--- config.mk ---
export PLATFORM = ihp-sg13g2
export DESIGN_NAME = mem_write_monitor
export DESIGN_NICKNAME = d
export VERILOG_FILES = /design/src/rtl/mem_monitor_pkg.sv /design/src/rtl/monitor_channel.sv /design/src/rtl/mem_write_monitor.sv
export SDC_FILE = /design/constraint.sdc
export NUM_CORES = 1
export LEC_CHECK = 0
export ABC_AREA = 1
export BUFFER_PORTS_ARGS = -buffer_cell sg13g2_buf_1
export CORE_UTILIZATION = 52
export CTS_CLUSTER_DIAMETER = 120
export DETAILED_ROUTE_END_ITERATION = 16
export PLACE_DENSITY = 0.78
export SYNTH_ARGS = -nofsm -noshare
export SYNTH_HDL_FRONTEND = slang
export SYNTH_SLANG_ARGS = --single-unit
--- constraint.sdc ---
create_clock -name clk -period 2.1 [get_ports clk]
set_input_delay 0.42 -clock clk [delete_from_list [all_inputs] [get_ports clk]]
set_output_delay 0.42 -clock clk [all_outputs]
set_load 0.02 [all_outputs]
--- src/rtl/mem_monitor_pkg.sv ---
// Shared types for the data-memory write monitor: FSM states and failure codes.
package mem_monitor_pkg;

  typedef enum logic [1:0] {
    IDLE,
    RUN,
    PASS,
    FAIL
  } state_t;

  typedef enum logic [1:0] {
    FAIL_NONE,
    FAIL_DATA,
    FAIL_STRAY,
    FAIL_TIMEOUT
  } fail_t;

  localparam int unsigned COUNT_W = 16;

endpackage

--- src/rtl/monitor_channel.sv ---
// One expected-write channel: holds the armed address/data pair and its matched flag.
module monitor_channel #(
  parameter int N  = 32,
  parameter int AW = 32
) (
  input  logic          clk,
  input  logic          reset,
  input  logic          load,
  input  logic          set_match,
  input  logic [AW-1:0] cfg_addr,
  input  logic [N-1:0]  cfg_data,
  input  logic [AW-1:0] mem_addr,
  input  logic [N-1:0]  mem_wdata,
  output logic          hit,
  output logic          data_ok,
  output logic          matched
);

  logic [AW-1:0] addr_q;
  logic [N-1:0]  data_q;

  // NOTE: sequential state uses non-blocking assignments so every register
  // samples pre-edge values, independent of process ordering.
  always_ff @(posedge clk) begin
    if (reset) begin
      addr_q  <= '0;
      data_q  <= '0;
      matched <= 1'b0;
    end else if (load) begin
      addr_q  <= cfg_addr;
      data_q  <= cfg_data;
      matched <= 1'b0;
    end else if (set_match) begin
      matched <= 1'b1;
    end
  end

  assign hit     = (mem_addr == addr_q);
  assign data_ok = (mem_wdata == data_q);

endmodule

--- src/rtl/mem_write_monitor.sv ---
// Snoops the data-memory write port and decides pass/fail against CH expected
// (address, data) pairs, a tolerated scratch window and an optional cycle timeout.
module mem_write_monitor
  import mem_monitor_pkg::*;
#(
  parameter int N  = 32,
  parameter int AW = 32,
  parameter int CH = 2,
  parameter int TW = 16
) (
  input  logic                clk,
  input  logic                reset,
  input  logic                start,
  input  logic [CH*AW-1:0]    exp_addr,
  input  logic [CH*N-1:0]     exp_data,
  input  logic [AW-1:0]       scratch_lo,
  input  logic [AW-1:0]       scratch_hi,
  input  logic [TW-1:0]       timeout,
  input  logic                mem_we,
  input  logic [AW-1:0]       mem_addr,
  input  logic [N-1:0]        mem_wdata,
  output logic                done,
  output logic                pass,
  output logic [1:0]          fail_code,
  output logic [CH-1:0]       match_mask,
  output logic [COUNT_W-1:0]  write_count
);

  state_t               state_q, state_d;
  fail_t                fail_q, fail_d;
  logic                 done_q, pass_q;
  logic [COUNT_W-1:0]   cnt_q;
  logic [TW-1:0]        cyc_q;
  logic [TW-1:0]        to_q;
  logic [AW-1:0]        lo_q, hi_q;

  logic                 load;
  logic                 found;
  logic                 bad_data;
  logic                 in_scratch;
  logic [CH-1:0]        hit, data_ok, matched, set_vec;

  for (genvar i = 0; i < CH; i++) begin : g_ch
    monitor_channel #(.N(N), .AW(AW)) u_ch (
      .clk       (clk),
      .reset     (reset),
      .load      (load),
      .set_match (set_vec[i]),
      .cfg_addr  (exp_addr[i*AW +: AW]),
      .cfg_data  (exp_data[i*N +: N]),
      .mem_addr  (mem_addr),
      .mem_wdata (mem_wdata),
      .hit       (hit[i]),
      .data_ok   (data_ok[i]),
      .matched   (matched[i])
    );
  end

  // An inverted window (lo > hi) can never satisfy both bounds, so it is empty.
  assign in_scratch = (mem_addr >= lo_q) && (mem_addr <= hi_q);

  // NOTE: every signal written here gets a default first, so no path through
  // the block leaves a value unassigned and no latch is inferred.
  always_comb begin
    state_d  = state_q;
    fail_d   = fail_q;
    set_vec  = '0;
    load     = 1'b0;
    found    = 1'b0;
    bad_data = 1'b0;
    unique case (state_q)
      RUN: begin
        if (mem_we) begin
          for (int i = 0; i < CH; i++) begin
            if (!found && hit[i]) begin
              found = 1'b1;
              if (data_ok[i]) set_vec[i] = 1'b1;
              else            bad_data   = 1'b1;
            end
          end
        end
        if (bad_data) begin
          state_d = FAIL;
          fail_d  = FAIL_DATA;
        end else if (mem_we && !found && !in_scratch) begin
          state_d = FAIL;
          fail_d  = FAIL_STRAY;
        end else if ((matched | set_vec) == '1) begin
          state_d = PASS;
        end else if (to_q != '0 && cyc_q == to_q) begin
          state_d = FAIL;
          fail_d  = FAIL_TIMEOUT;
        end
      end
      default: begin
        if (start) begin
          load    = 1'b1;
          state_d = RUN;
          fail_d  = FAIL_NONE;
        end
      end
    endcase
  end

  always_ff @(posedge clk) begin
    if (reset) begin
      state_q <= IDLE;
      fail_q  <= FAIL_NONE;
      done_q  <= 1'b0;
      pass_q  <= 1'b0;
      cnt_q   <= '0;
      cyc_q   <= '0;
      to_q    <= '0;
      lo_q    <= '0;
      hi_q    <= '0;
    end else begin
      state_q <= state_d;
      fail_q  <= fail_d;
      done_q  <= (state_d == PASS) || (state_d == FAIL);
      pass_q  <= (state_d == PASS);
      if (load) begin
        cnt_q <= '0;
        cyc_q <= TW'(1);
        to_q  <= timeout;
        lo_q  <= scratch_lo;
        hi_q  <= scratch_hi;
      end else if (state_q == RUN) begin
        cyc_q <= cyc_q + TW'(1);
        if (mem_we && cnt_q != '1) cnt_q <= cnt_q + COUNT_W'(1);
      end
    end
  end

  assign done        = done_q;
  assign pass        = pass_q;
  assign fail_code   = fail_q;
  assign match_mask  = matched;
  assign write_count = cnt_q;

endmodule

==> reports/qor.csv, run 1 <==
stage,metric,value,unit
run_status,outcome,"finished, final reports clean",
synthesis,synth.yosys.seq_area_share,50.7,%
synthesis,synth_common_cells,"sg13g2_inv_1 (293), sg13g2_dfrbpq_1 (247), sg13g2_o21ai_1 (235), sg13g2_a21oi_1 (229), sg13g2_nand2_1 (92)",
global_route,first_global_vias,12927,
global_route,grt_overflow,0,
layout,diodes,0,
worst_setup_path,crit_path_frequent_cell,sg13g2_nand2_2,
routing,route.antenna.remaining_nets,0,
routing,drt_first_iter_violations,845,
timing,max_slew_margin,87.9,%
timing,final_period_minus_worst_setup_slack,1.87,ns
power_and_ir_drop,ir_worst_vdd,13.3,mV
synthesis,ys_types,29,
routing,wl_per_cell,26.3,um
timing,fin_skew,0.00693,ns
synthesis,synth_top_cell_area_share,50.7,%
cts,later_pin_clock_latency_in_the_skew_report,0.29,ns
worst_setup_path,critical_path_buffer_and_inverter_count,3,
synthesis,synth.avg_cell_area,14.7,sq um
synthesis,netlist_instances,1618,
cts,tritoncts,built,
synthesis,ys_warn_count,1,
job,maxCapViolations,0,
timing,rsz0062_at_grt,false,
layout,nNetsFinal,2560,
routing,vias_per_cell,5.58,
die,die_width,249,um
worst_setup_path,timing.critical_path.required,2.27,ns
timing,finalCritPeriodShare,89.3,%
placement,place.gp.congestion,0.583,
global_route,maximum_number_of_pins_on_one_net_before_global_route_repair,9,
timing,final-max-slew-violation-count,0,
synthesis,synth_compound_gate_area_share,21.1,%
worst_setup_path,crit_chain,"inv_4, nor2_2, inv_4, nor2_2, nand2_2, nor2_2, nand2_2, inv_2, nand2_2, nor2b_2, nand2_2, nor2_2, nand2_2, nor2b_2, nand2_2, nor2b_2, nand2_2, nor2_2, nand2_2, xor2_1, nor2_2",
placement,dp_hpwl,50200,um
timing,finalSetupViolCount,0,
global_route,grt_first_pass_wirelength,89900,um
cts,cts-htree-levels,3,
synthesis,synthDominantAreaCellType,sg13g2_dfrbpq_1,
routing,drt-total-wl,60100,um
routing,drt_drc_violations_left,0,
die,fp.dieH,249,um
layout,area.growth.synth_to_final,26.3,%
global_route,grtUsageTotal,12.5,%
synthesis,post_synth_and_or_nand_nor_area_fraction,12.3,%
synthesis,netlist_area_pre_place,23900,sq um
routing,number_of_iterations_in_the_first_detailed_routing_pass,5,
synthesis,dominant_combinational_cell_family_by_area_after_synthesis,compound AO/OA/AOI/OAI gates,
cts,clock_tree.buffer_depth,3,
hold_path,hold_path_class,in -> reg,
cts,clock_sink_count,247,
layout,n_fill_cell,2321,
synthesis,muxShareOfSynthArea,0.0761,%
cts,cts-root-buf,sg13g2_buf_8,
power_and_ir_drop,power_density,406,nW/um^2
cts,clock_edge_transition_at_the_registers_on_the_reported_setup_and_hold_paths,0.03,ns
power_and_ir_drop,leakage,1090,nW
synthesis,synth.most_common_cell,sg13g2_inv_1,
worst_setup_path,cpMaxStageDelayCell,sg13g2_dfrbpq_1,
worst_setup_path,worstPathArrival,2.04,ns
timing,finalWorstSetupSlack,0.226,ns
cts,cts-buffers-inserted,40,
placement,port_buffers,297,
worst_setup_path,critical-path-top-delay-family,simple AND/OR/NAND/NOR gates,
synthesis,post_synth_xor_area_fraction,6.15,%
placement,dp_slack,-0.0216,ns
hold_path,timing.hold.worst_path_depth,3,
die,die_area,62100,sq um
worst_setup_path,worst-r2r-cell-count,21,
worst_setup_path,cp_num_cells,21,
worst_setup_path,timing.critical_path.to_type,flop,
synthesis,synth_flop_cell,sg13g2_dfrbpq_1,
worst_setup_path,critical_path_peak_fanout,5,
routing,vias,12735,
die,design.portCount,298,
worst_setup_path,worst-setup-path-type,reg -> reg,
timing,maxClockFrequency,534,MHz
timing,timing_worst_slew_pin_value,0.305,ns
worst_setup_path,critPathMaxStageDelay,0.20,ns
die,tap-cell-count,0,
die,floorplan.core_area,45200,sq um
synthesis,synth_area_leaders,"sg13g2_dfrbpq_1 (51%), sg13g2_o21ai_1 (8.9%), sg13g2_a21oi_1 (8.7%), sg13g2_inv_1 (6.7%), sg13g2_xnor2_1 (4.0%)",
die,num_rows,56,
global_route,antenna_found_initial,0,
layout,share_of_layout_cells_above_drive_strength_1,3.59,%
layout,final_util,66.6,%
synthesis,synth_seq_cells,247,
die,floorplan.initialDensity,52.8,%
timing,final-hold-violation-count,0,
timing,drv_fanout,0,
worst_setup_path,timing.critical_path.from_type,flop,
cts,ctsHoldBuffers,0,
## worst paths after layout
path                          from                                   to  slack (ns)
min                    exp_data[8]  g_ch[0].u_ch.data_q[8]$_SDFFE_PP0P_        0.29
max          state_q[0]$_SDFF_PP0_               cyc_q[15]$_SDFFE_PP0P_        0.23
max reg2reg  state_q[0]$_SDFF_PP0_               cyc_q[15]$_SDFFE_PP0P_        0.23
min reg2reg   lo_q[0]$_SDFFE_PP0P_                 lo_q[0]$_SDFFE_PP0P_        0.30
## layout make-up
class | instances | area [sq um] | area share, %
clock buffers | 41 | 1660 | 5.52
clock inverters | 1 | 5.44 | 0.0181
inverters | 297 | 1630 | 5.41
multi-input cells | 983 | 9470 | 31.4
flip-flops and latches | 247 | 12100 | 40.2
tie cells | 247 | 1790 | 5.95
repair buffers | 468 | 3460 | 11.5
## registers in the layout, indices dropped and copies added (netlist names)
signal	cells
cyc_q	16
fail_code	2
g_ch.u_ch.addr_q	64
g_ch.u_ch.data_q	64
g_ch.u_ch.matched	2
hi_q	32
lo_q	32
pass	1
state_q	2
to_q	16
write_count	16
## what timing repair did
action	CTS	global route
setup buffers	0	4
endpoints found under the hold margin	0	0
resized for setup	0	0
endpoints found under the setup margin	0	1
## placed cells by master (no fill, tap or decap), drive strengths merged, types with 2 or more instances in the layout
| master | instances |
|---|---|
| a22oi | 70 |
| nand3b | 3 |
| and2 | 3 |
| a221oi | 3 |
| xnor2 | 66 |
| xor2 | 35 |
| a21o | 2 |
| tiehi | 247 |
| inv | 298 |
| nand3 | 18 |
| nor2b | 26 |
| nand4 | 35 |
| nor3 | 34 |
| nand2 | 100 |
| a21oi | 229 |
| buf | 509 |
| o21ai | 235 |
| dfrbpq | 247 |
| nand2b | 8 |
| nor4 | 24 |
| nor2 | 89 |
## power by group
| group | switching (mW) | internal, mW | total (mW) |
|---|---|---|---|
| Clock | 1.39 | 2.53 | 3.92 |
| Combinational | 0.824 | 0.481 | 1.31 |
| Sequential | 0.169 | 6.84 | 7.01 |
## logic make-up (layout without fill, tap and decap cells)
family          Yosys count  count (layout)
compound gates          539             539
buf+inv                 387             807
simple gates            342             342
flops                   247             247
xor+xnor                101             101
other cells               1             247
mux                       1               1
## metal layers
layer	routed length, um	vias up	GRT usage [%]
Metal5	0	-	0
Metal4	2370	0	0.274
Metal3	27300	361	20.4
Metal2	30500	5729	30.4
Metal1	-	6645	-
## tightest hold or removal path: stages
cell	delay, ns
sg13g2_buf_1	0.05
sg13g2_inv_1	0.03
sg13g2_a21oi_1	0.05
## metrics by stage
step	cell area [sq um]	power (mW)	hold slack, ns	setup TNS, ns	std cells
after floorplan	25600	7.78	0.269	0	1864
after global placement	28400	8.27	0.287	0	2238
after detailed placement	28400	8.32	0.295	-0.0307	2238
after CTS	30100	12.2	0.263	0	2280
after global routing	30100	12.6	0.262	0	2284
final	30100	12.2	0.288	0	2284
No activity file was read; power rests on OpenSTA's default activity.
==> run 2, diff against run 1 <==
- CORE_ASPECT_RATIO: not set -> 1.75
==> run 2 against run 1 <==
  * Sequential power about the same
  * Setup slack got worse by 0.0057 ns
  * Final cell count decreased by 0.66%
  * Wire length decreased by 0.83%
  * Maximum frequency decreased by 0.30%
  * Flip-flop and latch count unchanged
  * Worst hold slack improved by 0.010 ns
  * Register-to-register slack improved by 0.04 ns
  * Global-route usage decreased by 0.092 points
  * Count of clock-buffer cells in the layout unchanged
  * Design area increased by 0.35%
==> reports/qor.csv, run 2 (synthesized netlist as in run 1, its figures left out) <==
stage,metric,value,unit,change
run_status,outcome,"finished, final reports clean",,unchanged
routing,vias,12854,,was 12735
placement,place.gp.congestion,0.588,,was 0.583
global_route,grt_overflow,0,,unchanged
layout,final_util,67.0,%,was 66.6%
timing,rsz0062_at_grt,false,,unchanged
global_route,antenna_found_initial,0,,unchanged
layout,diodes,0,,unchanged
timing,finalSetupViolCount,0,,unchanged
routing,number_of_iterations_in_the_first_detailed_routing_pass,4,,was 5
timing,final-max-slew-violation-count,0,,unchanged
job,maxCapViolations,0,,unchanged
routing,drt_first_iter_violations,912,,was 845
cts,clock_sink_count,247,,unchanged
routing,route.antenna.remaining_nets,0,,unchanged
placement,dp_slack,-0.0243,ns,was -0.0216 ns
timing,max_slew_margin,88.9,%,was 87.9%
worst_setup_path,timing.critical_path.to_type,flop,,unchanged
layout,layout_commonest_cell,sg13g2_buf_1,,unchanged
cts,cts-htree-levels,3,,unchanged
worst_setup_path,worstPathArrival,2.01,ns,was 2.04 ns
timing,final-hold-violation-count,0,,unchanged
global_route,grtUsageTotal,12.4,%,was 12.5%
worst_setup_path,timing.critical_path.from_type,primary input,,was flop
placement,port_buffers,297,,unchanged
die,fp.dieH,318,um,was 249 um
die,tap-cell-count,0,,unchanged
routing,wl_per_cell,26.3,um,about the same
layout,mostFrequentLayoutCells,"sg13g2_buf_1 (429), sg13g2_inv_1 (294), sg13g2_dfrbpq_1 (247), sg13g2_tiehi (247), sg13g2_o21ai_1 (235)",,"was sg13g2_buf_1 (448), sg13g2_inv_1 (294), sg13g2_dfrbpq_1 (247), sg13g2_tiehi (247), sg13g2_o21ai_1 (235)"
worst_setup_path,critical_path_peak_fanout,5,,unchanged
power_and_ir_drop,leakage,1080,nW,was 1090 nW
worst_setup_path,timing.critical_path.required,2.24,ns,was 2.27 ns
die,floorplan.initialDensity,52.9,%,was 52.8%
timing,finalCritPeriodShare,89.5,%,was 89.3%
cts,postCtsSetupRepairBufs,0,,unchanged
die,floorplan.core_area,45100,sq um,was 45200 sq um
layout,nNetsFinal,2545,,was 2560
timing,finalWorstSetupSlack,0.220,ns,was 0.226 ns
routing,drt_drc_violations_left,0,,unchanged
timing,timing_worst_slew_pin_value,0.279,ns,was 0.305 ns
die,num_rows,74,,was 56
routing,drt-total-wl,59600,um,was 60100 um
layout,largestRegisters,"g_ch.u_ch.addr_q: 64 flops, g_ch.u_ch.data_q: 64 flops",,unchanged
cts,ctsResizeCount,0,,unchanged
cts,cts-root-buf,sg13g2_buf_16,,was sg13g2_buf_8
layout,share_of_layout_cells_above_drive_strength_1,3.79,%,was 3.59%
power_and_ir_drop,power_density,416,nW/um^2,was 406 nW/um^2
cts,ctsHoldBuffers,0,,unchanged
placement,placement.cell_area,28400,sq um,about the same
global_route,grt_first_pass_wirelength,88900,um,was 89900 um
timing,timing.hold.ws,0.298,ns,was 0.288 ns
cts,clock_edge_transition_at_the_registers_on_the_reported_setup_and_hold_paths,0.02,ns,was 0.03 ns
die,die_area,62700,sq um,was 62100 sq um
cts,cts-buffers-inserted,40,,unchanged
global_route,first_global_vias,12803,,was 12927
global_route,maximum_number_of_pins_on_one_net_before_global_route_repair,9,,unchanged
hold_path,hold_path_class,reg -> reg,,was in -> reg
cts,clock_tree.buffer_depth,3,,unchanged
layout,area.growth.synth_to_final,26.7,%,was 26.3%
layout,fin_area,30200,sq um,was 30100 sq um
cts,tritoncts,built,,unchanged
die,die_width,197,um,was 249 um
worst_setup_path,worst-setup-path-type,in -> reg,,was reg -> reg
routing,route.metal3.wl,24700,um,was 27300 um
placement,dp_hpwl,50300,um,was 50200 um
timing,drv_fanout,0,,unchanged
routing,routedLengthmetal2,30700,um,was 30500 um
timing,final_period_minus_worst_setup_slack,1.88,ns,was 1.87 ns
timing,fin_skew,0.00998,ns,was 0.00693 ns
die,design.portCount,298,,unchanged
layout,n_fill_cell,2277,,was 2321
cts,later_pin_clock_latency_in_the_skew_report,0.26,ns,was 0.29 ns
routing,routed-wl-metal4,4290,um,was 2370 um
timing,maxClockFrequency,532,MHz,was 534 MHz
routing,vias_per_cell,5.67,,was 5.58
power_and_ir_drop,ir_worst_vdd,7.29,mV,was 13.3 mV
-- run 2: changes by cell type in the layout (fill, tap and decap cells not counted) --
cell	before	now
sg13g2_buf_2	16	18
sg13g2_buf_16	32	41
sg13g2_buf_1	448	429
sg13g2_buf_4	3	5
sg13g2_buf_8	10	1
-- run 2: cell type report --
type,instances,area [sq um],share of cell area [%]
clock buffers,41,1860,6.15
inverters,297,1630,5.40
flip-flops and latches,247,12100,40.0
clock inverters,1,5.44,0.0180
repair buffers,453,3370,11.2
tie cells,247,1790,5.93
multi-input cells,983,9470,31.3
-- run 2: metal layers --
layer / share of wire, % / track usage [%]
Metal2: 51 / 32.1
Metal5: 0 / 0
Metal3: 41 / 17.9
Metal4: 7.2 / 1.20
-- run 2: through the flow --
stage | cells | power (mW) | TNS, ns
floorplan | 1864 | 7.78 | 0
global placement | 2227 | 8.28 | -0.0343
detailed placement | 2227 | 8.32 | -0.0426
CTS | 2269 | 12.6 | 0
global route | 2269 | 12.9 | 0
finish | 2269 | 12.6 | 0
-- run 2: path summary, 6_finish.rpt --
| kind | slack, ns | start | cells past startpoint | endpoint |
|---|---|---|---|---|
| setup / recovery | 0.22 | mem_addr[21] | 16 | fail_code[0]$_SDFFE_PP0P_ |
| hold / removal | 0.30 | fail_code[1]$_SDFFE_PP0P_ | 2 | fail_code[1]$_SDFFE_PP0P_ |
| setup reg to reg | 0.27 | state_q[1]$_SDFF_PP0_ | 20 | cyc_q[15]$_SDFFE_PP0P_ |
| hold reg to reg | 0.30 | fail_code[1]$_SDFFE_PP0P_ | 2 | fail_code[1]$_SDFFE_PP0P_ |
-- run 2: worst max-delay path, stage by stage --
cell and delay, ns:
sg13g2_buf_1 0.13, sg13g2_inv_1 0.13, sg13g2_a22oi_1 0.10, sg13g2_nand4_1 0.14
sg13g2_nor2_1 0.17, sg13g2_nor2b_1 0.20, sg13g2_nand2_1 0.07, sg13g2_nor2_1 0.09
sg13g2_nand2b_1 0.09, sg13g2_nand2_1 0.05, sg13g2_nand2_1 0.07, sg13g2_a21oi_1 0.08
sg13g2_nand2_1 0.08, sg13g2_buf_1 0.09, sg13g2_a21oi_1 0.07, sg13g2_nor2_1 0.05
-- run 2: report_power, final --
| group | internal, mW | switching [mW] | total [mW] |
|---|---|---|---|
| Clock | 2.84 | 1.42 | 4.26 |
| Sequential | 6.84 | 0.168 | 7.01 |
| Combinational | 0.482 | 0.820 | 1.30 |
==> run 3, diff against run 2 <==
- BUFFER_PORTS_ARGS: -buffer_cell sg13g2_buf_1 -> not set
- DONT_BUFFER_PORTS: not set -> 1
- PLACE_DENSITY: 0.78 -> 0.7
- RECOVER_POWER: not set -> 25
==> run 3 against run 2 <==
  * Clock skew decreased by 0.0051 ns
  * Power decreased by 1.4%
  * Final cell count decreased by 14%
  * Critical path type is now reg -> reg
  * Critical endpoint is now hi_q[31]$_SDFFE_PP0P_
  * Highest routed layer is now Metal5
==> reports/qor.csv, run 3 (synthesized netlist as in run 1, its figures left out) <==
stage,metric,value,unit,change
die,floorplan.core_area,45100,sq um,unchanged
routing,drt_drc_violations_left,0,,unchanged
timing,final-hold-violation-count,0,,unchanged
worst_setup_path,critical_path_peak_fanout,8,,was 5
cts,cts-htree-levels,3,,unchanged
worst_setup_path,worstPathArrival,2.01,ns,about the same
die,design.portCount,298,,unchanged
hold_path,hold_path_class,in -> reg,,was reg -> reg
timing,finalCritPeriodShare,89.6,%,was 89.5%
routing,vias_per_cell,6.10,,was 5.67
power_and_ir_drop,power_density,446,nW/um^2,was 416 nW/um^2
die,num_rows,74,,unchanged
job,maxCapViolations,0,,unchanged
cts,cts-buffers-inserted,40,,unchanged
placement,placement.cell_area,26000,sq um,was 28400 sq um
global_route,grt_overflow,0,,unchanged
die,die_width,197,um,unchanged
die,die_area,62700,sq um,unchanged
worst_setup_path,worstReg2RegStart,state_q[0]$_SDFF_PP0_,,was state_q[1]$_SDFF_PP0_
placement,port_buffers,0,,was 297
die,fp.dieH,318,um,unchanged
cts,later_pin_clock_latency_in_the_skew_report,0.26,ns,about the same
cts,tritoncts,built,,unchanged
global_route,maximum_number_of_pins_on_one_net_before_global_route_repair,9,,unchanged
power_and_ir_drop,p_total,12.4,mW,was 12.6 mW
cts,clock_tree.buffer_depth,3,,unchanged
run_status,outcome,"finished, final reports clean",,unchanged
layout,post_layout_nonfiller_instances,1940,,was 2269
timing,fin_skew,0.00493,ns,was 0.00998 ns
timing,finalSetupViolCount,0,,unchanged
hold_path,hold_path_end,state_q[0]$_SDFF_PP0_,,was fail_code[1]$_SDFFE_PP0P_
timing,timing_worst_slew_pin_value,0.379,ns,was 0.279 ns
worst_setup_path,timing.reg2reg.setup_slack,0.22,ns,was 0.27 ns
cts,clock_edge_transition_at_the_registers_on_the_reported_setup_and_hold_paths,0.02,ns,about the same
cts,ctsResizeCount,0,,unchanged
die,floorplan.initialDensity,52.9,%,unchanged
layout,layout_commonest_cell,sg13g2_inv_1,,was sg13g2_buf_1
timing,final_period_minus_worst_setup_slack,1.88,ns,about the same
placement,place.gp.congestion,0.610,,was 0.588
power_and_ir_drop,leakage,1200,nW,was 1080 nW
routing,number_of_iterations_in_the_first_detailed_routing_pass,4,,unchanged
global_route,antenna_found_initial,0,,unchanged
layout,mostFrequentLayoutCells,"sg13g2_inv_1 (295), sg13g2_dfrbpq_1 (247), sg13g2_tiehi (247)",,"was sg13g2_buf_1 (429), sg13g2_inv_1 (294), sg13g2_dfrbpq_1 (247), sg13g2_tiehi (247), sg13g2_o21ai_1 (235)"
worst_setup_path,worst-r2r-cell-count,11,,was 20
layout,area.growth.synth_to_final,16.5,%,was 26.7%
global_route,grt_first_pass_wirelength,87300,um,was 88900 um
layout,nNetsFinal,2216,,was 2545
timing,finalWorstSetupSlack,0.218,ns,was 0.220 ns
layout,share_of_layout_cells_above_drive_strength_1,3.92,%,was 3.79%
timing,maxClockFrequency,531,MHz,was 532 MHz
hold_path,worst_hold_path_startpoint,reset,,was fail_code[1]$_SDFFE_PP0P_
timing,max_slew_margin,84.9,%,was 88.9%
routing,route.antenna.remaining_nets,0,,unchanged
placement,placed_cells,1898,,was 2227
placement,dp_slack,0.0759,ns,was -0.0243 ns
cts,cts-root-buf,sg13g2_buf_16,,unchanged
timing,drv_fanout,0,,unchanged
cts,clock_sink_count,247,,unchanged
power_and_ir_drop,ir_worst_vdd,13.0,mV,was 7.29 mV
timing,timing.hold.ws,0.220,ns,was 0.298 ns
timing,rsz0062_at_grt,false,,unchanged
timing,final.setup.tns,0,ns,unchanged
worst_setup_path,timing.critical_path.to_type,flop,,unchanged
cts,ctsHoldBuffers,0,,unchanged
worst_setup_path,worst_r2r_endpoint,hi_q[31]$_SDFFE_PP0P_,,was cyc_q[15]$_SDFFE_PP0P_
placement,dp_hpwl,50400,um,was 50300 um
timing,final-max-slew-violation-count,0,,unchanged
routing,wl_per_cell,30.7,um,was 26.3 um
worst_setup_path,timing.critical_path.from_type,flop,,was primary input
routing,drt_first_iter_violations,911,,was 912
layout,diodes,0,,unchanged
layout,fin_area,27800,sq um,was 30200 sq um
global_route,first_global_vias,11699,,was 12803
layout,largestRegisters,"g_ch.u_ch.addr_q: 64 flops, g_ch.u_ch.data_q: 64 flops",,unchanged
die,tap-cell-count,0,,unchanged
global_route,grtUsageTotal,12.5,%,was 12.4%
routing,vias,11828,,was 12854
routing,drt-total-wl,59600,um,about the same
hold_path,timing.hold.worst_path_depth,1,,was 2
worst_setup_path,timing.critical_path.required,2.23,ns,was 2.24 ns
cts,postCtsSetupRepairBufs,0,,unchanged
layout,final_util,61.6,%,was 67.0%
worst_setup_path,worst-setup-path-type,reg -> reg,,was in -> reg
## run 3: metal layers
layer	vias to the layer above	routed length, um	global-route usage (%)	part of all wire, %
Metal1	5958	-	-	-
Metal3	435	25000	18.4	42
Metal4	2	4390	2.05	7.4
Metal2	5433	30200	31.0	51
Metal5	-	11	0	0.018
## run 3: worst max path at each step
stage	start	endpoint	slack (ns)	cells past startpoint
final	state_q[0]$_SDFF_PP0_	hi_q[31]$_SDFFE_PP0P_	0.22	11
after global routing	state_q[0]$_SDFF_PP0_	hi_q[31]$_SDFFE_PP0P_	0.06	11
after CTS	g_ch[1].u_ch.data_q[26]$_SDFFE_PP0P_	pass$_SDFF_PP0_	0.25	11
after detailed placement	mem_wdata[26]	pass$_SDFF_PP0_	0.08	11
after global placement	mem_wdata[26]	fail_code[0]$_SDFFE_PP0P_	0.14	12
after floorplan	mem_addr[27]	pass$_SDFF_PP0_	0.35	13
## run 3: area by class of cell
type                       count  area (sq um)
sequential                   247         12100
clock buffer                  41          1860
clock inverter                 1          5.44
multi-input combinational    983          9460
tie                          247          1790
fill                        2443         17300
timing repair buffer         124           958
inverter                     297          1630
## run 3: critical path: stages (launching register included)
cell             delay, ns
sg13g2_dfrbpq_1       0.17
sg13g2_inv_1          0.06
sg13g2_nor2_1         0.14
sg13g2_buf_1          0.19
sg13g2_nor2_1         0.07
sg13g2_inv_1          0.11
sg13g2_buf_1          0.33
sg13g2_buf_1          0.24
sg13g2_buf_1          0.18
sg13g2_buf_1          0.12
sg13g2_o21ai_1        0.06
sg13g2_a21oi_1        0.07
## run 3: power by group
group	internal, mW	total (mW)	switching [mW]
clock network	2.84	4.27	1.42
registers	6.84	7.02	0.178
logic	0.390	1.11	0.720
